### config.mk
export PLATFORM = asap7
export DESIGN_NAME = clap_detector
export DESIGN_NICKNAME = d
export VERILOG_FILES = /design/src/rtl/clap_detector.sv
export SDC_FILE = /design/constraint.sdc
export NUM_CORES = 1
export LEC_CHECK = 0
export ABC_AREA = 0
export ABC_CLOCK_PERIOD_IN_PS = 330
export BUFFER_PORTS_ARGS = -buffer_cell BUFx2_ASAP7_75t_R
export CAP_MARGIN = 20
export CELL_PAD_IN_SITES_DETAIL_PLACEMENT = 0
export CELL_PAD_IN_SITES_GLOBAL_PLACEMENT = 2
export CORE_ASPECT_RATIO = 0.8
export CORE_MARGIN = 1
export CORE_UTILIZATION = 28
export CORNER = TC
export CTS_BUF_LIST = BUFx16f_ASAP7_75t_R
export DETAILED_ROUTE_END_ITERATION = 16
export GPL_ROUTABILITY_DRIVEN = 0
export PLACE_DENSITY = 0.83
export SLEW_MARGIN = 20
export SYNTH_ARGS = -nofsm -noshare
export SYNTH_HDL_FRONTEND = slang
export SYNTH_SLANG_ARGS = --single-unit
### constraint.sdc
# times in ps, capacitances in fF
create_clock -name clock -period 330 [get_ports clock]
set_input_delay 0 -clock clock [delete_from_list [all_inputs] [get_ports clock]]
set_output_delay 0 -clock clock [all_outputs]
set_load 1 [all_outputs]
### src/rtl/clap_detector.sv
// Double-clap detector operating on a stream of frame energies.
// A clap is a run of above-threshold beats (at most MAX_CLAP long); two claps
// separated by MIN_GAP..MAX_GAP below-threshold beats produce a one-cycle
// clap_pulse and toggle light_state. After a detection or rejection the
// block ignores HOLDOFF beats before listening again.
// Optional feature: define CLAP_DETECTOR_HYSTERESIS_EN to release a clap only
// when energy falls below THRESHOLD/2 (classification in IDLE/GAP unchanged).
module clap_detector #(
    parameter int unsigned                 ENERGY_WIDTH = 32,
    parameter logic [ENERGY_WIDTH-1:0]     THRESHOLD    = 'h0100_0000,
    parameter int unsigned                 MAX_CLAP     = 4,
    parameter int unsigned                 MIN_GAP      = 2,
    parameter int unsigned                 MAX_GAP      = 20,
    parameter int unsigned                 HOLDOFF      = 10
) (
    input  logic                    clock,
    input  logic                    nreset,
    input  logic [ENERGY_WIDTH-1:0] energy_data,
    input  logic                    energy_valid,
    output logic                    energy_ready,
    output logic                    clap_pulse,
    output logic                    light_state,
    output logic                    busy
);

    typedef enum logic [2:0] {
        IDLE  = 3'd0,
        CLAP1 = 3'd1,
        GAP   = 3'd2,
        CLAP2 = 3'd3,
        HOLD  = 3'd4
    } state_t;

    localparam logic [16:0] MAX_CLAP_C = 17'(MAX_CLAP);
    localparam logic [16:0] MIN_GAP_C  = 17'(MIN_GAP);
    localparam logic [16:0] MAX_GAP_C  = 17'(MAX_GAP);
    localparam logic [16:0] HOLDOFF_C  = 17'(HOLDOFF);

    state_t      state, state_next;
    logic [15:0] cnt, cnt_next;
    logic        pulse_next;
    logic        light_next;
    logic        beat;
    logic        above;
    logic        clap_above;
    logic [15:0] cnt_sat;
    logic [16:0] cnt_plus;

    assign beat     = energy_valid && energy_ready;
    assign above    = (energy_data >= THRESHOLD);
    assign cnt_sat  = (cnt == 16'hFFFF) ? cnt : cnt + 16'd1;
    // Widened so the "would exceed" comparisons never wrap at saturation.
    assign cnt_plus = {1'b0, cnt} + 17'd1;
    assign busy     = (state != IDLE);

    // Inside a clap, decide whether this beat extends it.
`ifdef CLAP_DETECTOR_HYSTERESIS_EN
    assign clap_above = (energy_data >= (THRESHOLD >> 1));
`else
    assign clap_above = above;
`endif

    // State, counter and registered outputs.
    always_ff @(posedge clock or negedge nreset) begin
        if (!nreset) begin
            state        <= IDLE;
            cnt          <= '0;
            energy_ready <= 1'b0;
            clap_pulse   <= 1'b0;
            light_state  <= 1'b0;
        end else begin
            state        <= state_next;
            cnt          <= cnt_next;
            energy_ready <= 1'b1;
            clap_pulse   <= pulse_next;
            light_state  <= light_next;
        end
    end

    // Next-state, counter and output decode; only beats advance anything.
    always_comb begin
        state_next = state;
        cnt_next   = cnt;
        pulse_next = 1'b0;
        light_next = light_state;
        if (beat) begin
            unique case (state)
                IDLE: begin
                    if (above) begin
                        state_next = CLAP1;
                        cnt_next   = 16'd1;
                    end
                end
                CLAP1: begin
                    if (clap_above) begin
                        if (cnt_plus > MAX_CLAP_C) begin
                            state_next = HOLD;
                            cnt_next   = '0;
                        end else begin
                            cnt_next = cnt_sat;
                        end
                    end else begin
                        // The releasing beat is already the first gap beat.
                        state_next = GAP;
                        cnt_next   = 16'd1;
                    end
                end
                GAP: begin
                    if (above) begin
                        state_next = ({1'b0, cnt} >= MIN_GAP_C) ? CLAP2 : HOLD;
                        cnt_next   = ({1'b0, cnt} >= MIN_GAP_C) ? 16'd1 : 16'd0;
                    end else if (cnt_plus > MAX_GAP_C) begin
                        state_next = IDLE;
                        cnt_next   = '0;
                    end else begin
                        cnt_next = cnt_sat;
                    end
                end
                CLAP2: begin
                    if (clap_above) begin
                        if (cnt_plus > MAX_CLAP_C) begin
                            state_next = HOLD;
                            cnt_next   = '0;
                        end else begin
                            cnt_next = cnt_sat;
                        end
                    end else begin
                        state_next = HOLD;
                        cnt_next   = '0;
                        pulse_next = 1'b1;
                        light_next = ~light_state;
                    end
                end
                HOLD: begin
                    if (cnt_plus >= HOLDOFF_C) begin
                        state_next = IDLE;
                        cnt_next   = '0;
                    end else begin
                        cnt_next = cnt_sat;
                    end
                end
                default: begin
                    state_next = IDLE;
                    cnt_next   = '0;
                end
            endcase
        end
    end

endmodule

After elaboration in Yosys (flattened, before gate mapping)

Index checks and enable logic that the tools add are counted.

Add/subtract/negate cells: 2
$lt $le $gt $ge: 5
Equal/unequal tests: 8
Multiplexer cells: 22
Bitwise logic cells: 2
Reductions and logical operators: 6

Operators with widths:

| cell                  | count |
|---|---|
| $mux 16               | 8 |
| $pmux 16 s5           | 1 |
| $ge 32x25->1 const B  | 1 |
| $mux 3                | 8 |
| $add 16x1->17 const B | 1 |
| $ge 17x4->1 const B   | 1 |
| $gt 17x3->1 const B   | 1 |
| $gt 17x5->1 const B   | 1 |
| $add 16x1->16 const B | 1 |
| $eq 16x16->1 const B  | 1 |
| $ge 16x2->1 const B   | 1 |
| $pmux 3 s5            | 1 |
| $eq 3x2->1 const B    | 2 |
| $mux 1                | 4 |
| $ne 2x2->1 const B    | 2 |
| $reduce_and 4->1      | 1 |
| $eq 3x1->1 const B    | 1 |
| $eq 3x3->1 const B    | 1 |
| $logic_not 3->1       | 1 |
| $ne 3x3->1 const B    | 1 |
| $reduce_and 3->1      | 1 |
| $reduce_bool 3->1     | 1 |
| $not 1->1             | 2 |
| $reduce_and 2->1      | 1 |
| $logic_and 1x1->1     | 1 |

Register bits: 22
Input port bits: 35
Output and inout bits: 4
Word-level logic and storage cells: 50

Depth between registers and ports, before layout

Gate-level depths: netlist (run 1).

Depth in word-level cells: 5
Gate-level depth with buffers: 7
Depth with buffers taken out: 5

Worst setup path before layout (run 1)

No wires, ideal clock.

Kind: reg-to-reg
Start: register state[1]
End: register cnt[1]
Setup time: 19.6 ps
Arrival time: 236.8 ps
Required time: 310.4 ps
Setup slack: 73.6 ps
Stages on the path, launching flop included: 6
Buffers on the path: 0
Period minus slack after synthesis: 256.4 ps
Cell sequence: DFFASRHQNx1 INVx1 AND3x1 AO21x2 OR3x1 OA211x2

Word-level cells in the longest chain between the ends: 3
Elaborated cells between the ends (all ways): 8
Classes of those cells: 5 x eq/ne; 1 x mux; 2 x reduce/logical

Ends and longest elaborated chain:

| what                       | line | RTL |
|---|---|---|
| start: declaration         | 39   | `state_t state, state_next;` |
| start signal: assignment   | 72   | `state <= state_next;` |
| $logic_not 3->1            | 87   | `unique case (state)` |
| $ne 2x2->1 (no line)       | n/a  |  |
| $reduce_and 2->1 (no line) | n/a  |  |
| end signal: assignment     | 73   | `cnt <= cnt_next;` |
| end: declaration           | 40   | `logic [15:0] cnt, cnt_next;` |

Parallel ways exist; a longest one is shown, timed or not.
A chain may end at the register's enable or synchronous reset.

Worst setup path in the final report (run 1)

Start: register state[2]
End: register cnt[3]

The elaborated chain is that of the path after synthesis.

==> flow_metrics.tcl, run 1 <==
set metrics [dict create \
    drtPass1Iterations 3 \
    crit_slowest_cell "DFFASRHQNx1" \
    portBuffers 14 \
    p_per_area_mw_per_mm2 17600 \
    drc 0 \
    die-area_um2 67.0 \
    layout_common_cells "BUFx2 (16), TIEHIx1 (12), DFFASRHQNx1 (11)" \
    dp_cells 140 \
    ios 39 \
    seqCellArea_um2 4.17 \
    synth_ff_type "DFFASRHQNx1" \
    drive_above_1_share 0.443 \
    post_drt_via_cell_ratio 5.53 \
    area_growth_pct 33.9 \
    status "completed" \
    wl_m3_um 97 \
    clk_latency_ps 35 \
    cts_buffer_depth 2 \
    wl_m2_um 84 \
    multi_input_area_um2 5.77 \
    initial_core_util 0.288 \
    crit_type "reg -> reg" \
    cts_root_buf "BUFx16f" \
    slew_headroom 0.733 \
    cp.arrival_ps 307 \
    wl_per_cell_um 1.47 \
    core_um2 37.0 \
    crit_fanout 9 \
    cp_slowest_stage_delay_ps 89 \
    ir_drop_mv 3.48 \
    ys_seq_area_frac 0.391 \
    cts_buffers 3 \
    dp_hpwl_um 167 \
    hold_class "in -> async" \
    period_share 0.845 \
    yosysWarningCount 1 \
    leakage_nw 10.7 \
    tightestPinTransition_ps 85.4 \
    die_width_um 8.90 \
    dieHeight_um 7.52 \
    grt_max_degree 12 \
    diodes 0 \
    cts.sinks 11 \
    ys_ff_latch 11 \
    setup_violations 0 \
    fin_cells 146 \
    clkTransAtPathRegs_ps 8 \
    overflow 0 \
    synthCells 76 \
    syn_area_um2 10.7 \
    endpoint_kind "register" \
    rsz0062_at_grt "false" \
    cts_max_level 1 \
    routed_wl_um 215 \
    drtIter0Drc 20 \
    ant_nets 0 \
    track_usage 0.0434 \
    async_flop_share 1.00 \
    maxSlewViolCount 0 \
    clock_skew_ps 1.09 \
    finalNetCount 142 \
    cp-start-kind "register" \
    fin_crit_ps 279 \
    num_rows 20 \
    worstPathRequired_ps 359 \
    hold_viol_final 0 \
    cts_setup_buffers 0 \
    fin_tns_setup_ps 0 \
    final_common_cell "BUFx2" \
    yosys.cell_types.count 26 \
    post_synth.cell_area_avg_um2 0.140 \
    grt_pass1_wl_um 353 \
    max_freq_mhz 3590 \
    fillers 206 \
    cts_tree "built" \
    vias 807 \
    dr_wl_m4_um 21 \
    maxCapViolCount 0 \
    first_global_vias 811 \
    critical_path.cell_chain "AND2x4, AND3x1, AO21x2, OR3x1, OA211x2" \
]
==> power breakdown <==
part / switching, mW / total (mW) / internal (mW)
clock network: 0.0194 / 0.0826 / 0.0632
registers: 0.0243 / 0.0744 / 0.0501
logic: 0.0416 / 0.0939 / 0.0523
total: 0.0852 / 0.251 / 0.166
==> synth_stat cells, types with 2 or more instances <==
master / number / area share
AND2x2: 6 / 0.049
AND3x1: 3 / 0.025
AND5x1: 2 / 0.022
AO21x1: 3 / 0.025
BUFx4f: 2 / 0.022
DFFASRHQNx1: 11 / 0.39
INVx1: 7 / 0.029
NAND2x1: 2 / 0.016
OA211x2: 4 / 0.044
OA21x2: 7 / 0.067
OAI21x1: 10 / 0.11
OR2x2: 3 / 0.025
OR3x1: 2 / 0.016
OR4x1: 2 / 0.019
==> metal layers <==
metal | track usage | vias up | part of all wire
M1 | - | 318 | -
M2 | 0.0919 | 437 | 0.39
M3 | 0.0802 | 40 | 0.45
M4 | 0.0243 | 12 | 0.098
M5 | 0.0187 | 0 | 0.056
M6 | 0 | 0 | 0
M7 | 0 | - | 0
==> per-stage QoR <==
stage / utilization / setup WS, ps / hold WS (ps) / power [mW] / cell area, µm²
after floorplan: - / 73.6 / -21.2 / 0.158 / 11.2
after global placement: 0.355 / 56.1 / 4.64 / 0.167 / 13.1
after detailed placement: 0.355 / 54.7 / 5.16 / 0.168 / 13.1
after CTS: 0.386 / 54.0 / 1.63 / 0.252 / 14.3
after global routing: 0.386 / 44.6 / 2.96 / 0.260 / 14.3
final: 0.386 / 51.2 / 0.739 / 0.251 / 14.3
==> state kept, by name, indices dropped and copies added, names as in the netlist <==
name,count
energy_ready,1
clap_pulse,1
state,3
cnt,5
light_state,1
==> path summary, 6_finish.rpt <==
| path | start | end | slack (ps) | cells after the start |
|---|---|---|---|---|
| setup / recovery | state[2] | cnt[3] | 51 | 5 |
| hold / removal | nreset | state[2] | 0.7 | 3 |
| setup reg to reg | state[2] | cnt[3] | 51 | 5 |
| hold reg to reg | light_state | light_state | 80 | 1 |
| max in group asynchronous | nreset | state[0] | 317 | 3 |
| min in group clock | energy_valid | clap_pulse | 17 | 3 |
==> critical path: cells and delay by family, from the launching register on <==
kind,cells,cell delay (ps)
AND/OR/NAND/NOR,3,103
flip-flops,1,89
AO/OA/AOI/OAI,2,77
==> cells by family (layout without fill, tap and decap cells) <==
logic type | count (synthesis) | count (layout) | synth area share
and+or+nand+nor | 26 | 26 | 0.239
AOI/OAI and AO/OA | 27 | 27 | 0.287
DFF | 11 | 11 | 0.391
buffers and inverters | 10 | 29 | 0.0642
xor gates and xnor gates | 1 | 1 | 0.0150
other | 1 | 12 | 0.00410
==> layout make-up <==
type                    count  share of cell area
clock buffers               3              0.0673
multi-input cells          54               0.404
clock inverters             1             0.00306
inverters                   7              0.0214
repair buffers             18              0.0939
flip-flops and latches     11               0.292
tie cells                  12              0.0367
well taps                  40              0.0816
==> what timing repair did <==
action | CTS | global route
gates resized for setup | 0 | 0
hold endpoints to repair | 11 | 0
hold buffers | 2 | 0
Power figures use the tool's default switching activity.
==> run 2, diff against run 1 <==
--- a/config.mk
+++ b/config.mk
@@ -6,19 +6,19 @@
 export NUM_CORES = 1
 export LEC_CHECK = 0
 export ABC_AREA = 0
-export ABC_CLOCK_PERIOD_IN_PS = 330
+export ABC_CLOCK_PERIOD_IN_PS = 230
 export BUFFER_PORTS_ARGS = -buffer_cell BUFx2_ASAP7_75t_R
 export CAP_MARGIN = 20
 export CELL_PAD_IN_SITES_DETAIL_PLACEMENT = 0
 export CELL_PAD_IN_SITES_GLOBAL_PLACEMENT = 2
 export CORE_ASPECT_RATIO = 0.8
 export CORE_MARGIN = 1
-export CORE_UTILIZATION = 28
+export CORE_UTILIZATION = 25
 export CORNER = TC
 export CTS_BUF_LIST = BUFx16f_ASAP7_75t_R
 export DETAILED_ROUTE_END_ITERATION = 16
 export GPL_ROUTABILITY_DRIVEN = 0
-export PLACE_DENSITY = 0.83
+export PLACE_DENSITY = 0.78
 export SLEW_MARGIN = 20
 export SYNTH_ARGS = -nofsm -noshare
 export SYNTH_HDL_FRONTEND = slang
==> constraint.sdc (replaced) <==
# times in ps, capacitances in fF
create_clock -name clock -period 230 [get_ports clock]
set_input_delay 0 -clock clock [delete_from_list [all_inputs] [get_ports clock]]
set_output_delay 0 -clock clock [all_outputs]
set_load 1 [all_outputs]
==> run 2 against run 1 <==
Compared with the run above: the run now ends with hold timing, setup timing unresolved; count of clock-buffer cells in the layout is the same; worst hold slack got worse by 1.9 ps; routed wire length rose by 1.9%; non-clock buffer count rose by 16; cell count is 12% higher; combinational power up 120%; core utilization about the same; critical path depth is the same; via count rose by 6.8%; critical path type unchanged; highest routed layer unchanged.
==> flow_metrics.tcl, run 2 (synthesized netlist as in run 1, its figures left out) <==
set metrics [dict create \
    crit_fanout 5 \
    finalNetCount 158 \
    cts_max_level 1 \
    final_common_cell "BUFx3" \
    largest_register_ffs 5 \
    ant_nets 0 \
    grt_max_degree 12 \
    fin_crit_ps 236 \
    grt_pass1_wl_um 376 \
    core_um2 41.0 \
    clkPwrFrac 0.284 \
    grt_use_m2 0.0955 \
    pwr-share-comb 0.505 \
    hold_viol_final 5 \
    first_global_vias 838 \
    clkTransAtPathRegs_ps 8 \
    top_regs "cnt: 5 flops, state: 3 flops" \
    vias 862 \
    finalPower_uw 415 \
    post_drt_via_cell_ratio 5.26 \
    top_usage_layer "M2" \
    clk_latency_ps 36 \
    initial_core_util 0.260 \
    violations "hold timing, setup timing" \
    cts_tree "built" \
    track_usage 0.0426 \
    cts_root_buf "BUFx16f" \
    fillers 199 \
    num_rows 21 \
    drtIter0Drc 26 \
    tightestPinTransition_ps 50.1 \
    die_width_um 9.30 \
    max_freq_mhz 4240 \
    rsz0062_at_grt "true" \
    layout_common_cells "BUFx3 (17), BUFx2 (16), TIEHIx1 (12)" \
    drive_above_1_share 0.533 \
    diodes 0 \
    overflow 0 \
    power_switching_uw 134 \
    period_share 1.03 \
    routed_wl_um 219 \
    dieHeight_um 7.84 \
    drc 0 \
    power_frac_seq 0.211 \
    dp_hpwl_um 180 \
    internal_power_uw 281 \
    cts.sinks 11 \
    maxCapViolCount 0 \
    clock_skew_ps 1.23 \
    area_growth_pct 48.4 \
    setup_violations 5 \
    regMostFlops "cnt" \
    maxSlewViolCount 0 \
    die-area_um2 73.0 \
    status "finished with violations" \
    global_route.usage.m3 0.0778 \
    crit_type "reg -> reg" \
    swShare 0.322 \
    hold_class "in -> async" \
    endpoint_kind "register" \
    slew_headroom 0.843 \
    critPathTopFamily "simple AND/OR/NAND/NOR gates" \
    worstPathRequired_ps 259 \
    hold_ws_ps -1.11 \
    cts_buffers 3 \
    cp_slowest_stage_delay_ps 70 \
    cts_buffer_depth 2 \
    grt_use_m4 0.0212 \
    critical_path.cell_chain "AND2x4, AND3x1, AO21x2, OR3x1, OA211x2" \
    cp-start-kind "register" \
    finish.utilization 0.386 \
    portBuffers 14 \
    finalWorstSetupSlack_ps -6.06 \
    crit_buf_inv 0 \
    wl_per_cell_um 1.34 \
    drtPass1Iterations 2 \
    crit_slowest_cell "DFFASRHQNx1" \
    p_per_area_mw_per_mm2 26200 \
    ios 39 \
    leakage_nw 12.9 \
    ir_drop_mv 5.89 \
    cp.arrival_ps 265 \
]
-- run 2: what timing repair did --
action | CTS | global route
hold buffers | 2 | 0
hold endpoints to repair | 11 | 0
pin swaps | 6 | 5
resized for setup | 0 | 1
gates cloned | 0 | 0
endpoints found under the setup margin | 5 | 7
setup buffers | 1 | 0
-- run 2: per-stage QoR --
step                instance area (µm²)  TNS, ps  setup slack [ps]  instances
floorplan                          11.2    -67.2             -13.5         87
global placement                   14.6    -8.79             -2.25        157
detailed placement                 14.6    -28.0             -6.81        157
CTS                                15.8    -19.1             -5.25        164
global route                       15.8    -52.1             -11.6        164
finish                             15.8    -20.2             -6.06        164
-- run 2: path summary, 6_finish.rpt --
path,startpoint,to,slack (ps),cells past startpoint
hold / removal,nreset,state[1],-1,3
hold reg to reg,light_state,light_state,79,1
min in group clock,energy_valid,clap_pulse,17,3
setup / recovery,state[2],cnt[3],-6,5
max in group asynchronous,nreset,cnt[2],217,3
setup reg to reg,state[2],cnt[3],-6,5
-- run 2: power groups by stage --
stage                     combinational, mW  clock [mW]  sequential [mW]
after CTS                             0.209       0.120           0.0878
final                                 0.210       0.118           0.0877
after floorplan                       0.134           0           0.0933
after detailed placement              0.204           0           0.0887
after global routing                  0.219       0.122           0.0893
after global placement                0.203           0           0.0887
-- run 2: worst reg2reg max path: cells and delay by family, from the launching register on --
| kind | cells | stage delay, ps |
|---|---|---|
| flops | 1 | 70 |
| simple gates | 3 | 91 |
| compound gates | 2 | 70 |
-- run 2: layout make-up --
cell class | instances | area [µm²] | area share
Multi-Input combinational cell | 54 | 5.79 | 0.366
Sequential cell | 11 | 4.17 | 0.263
Timing Repair Buffer | 34 | 2.80 | 0.177
Tap cell | 42 | 1.22 | 0.0773
Clock buffer | 3 | 0.962 | 0.0608
Tie cell | 12 | 0.525 | 0.0331
Inverter | 7 | 0.321 | 0.0203
Clock inverter | 1 | 0.0437 | 0.00276
-- run 2: metal layers --
| metal | wire length, µm | up-vias |
|---|---|---|
| M7 | 0 | - |
| M6 | 0 | 0 |
| M5 | 8 | 0 |
| M4 | 10 | 16 |
| M3 | 103 | 25 |
| M2 | 96 | 471 |
| M1 | - | 350 |
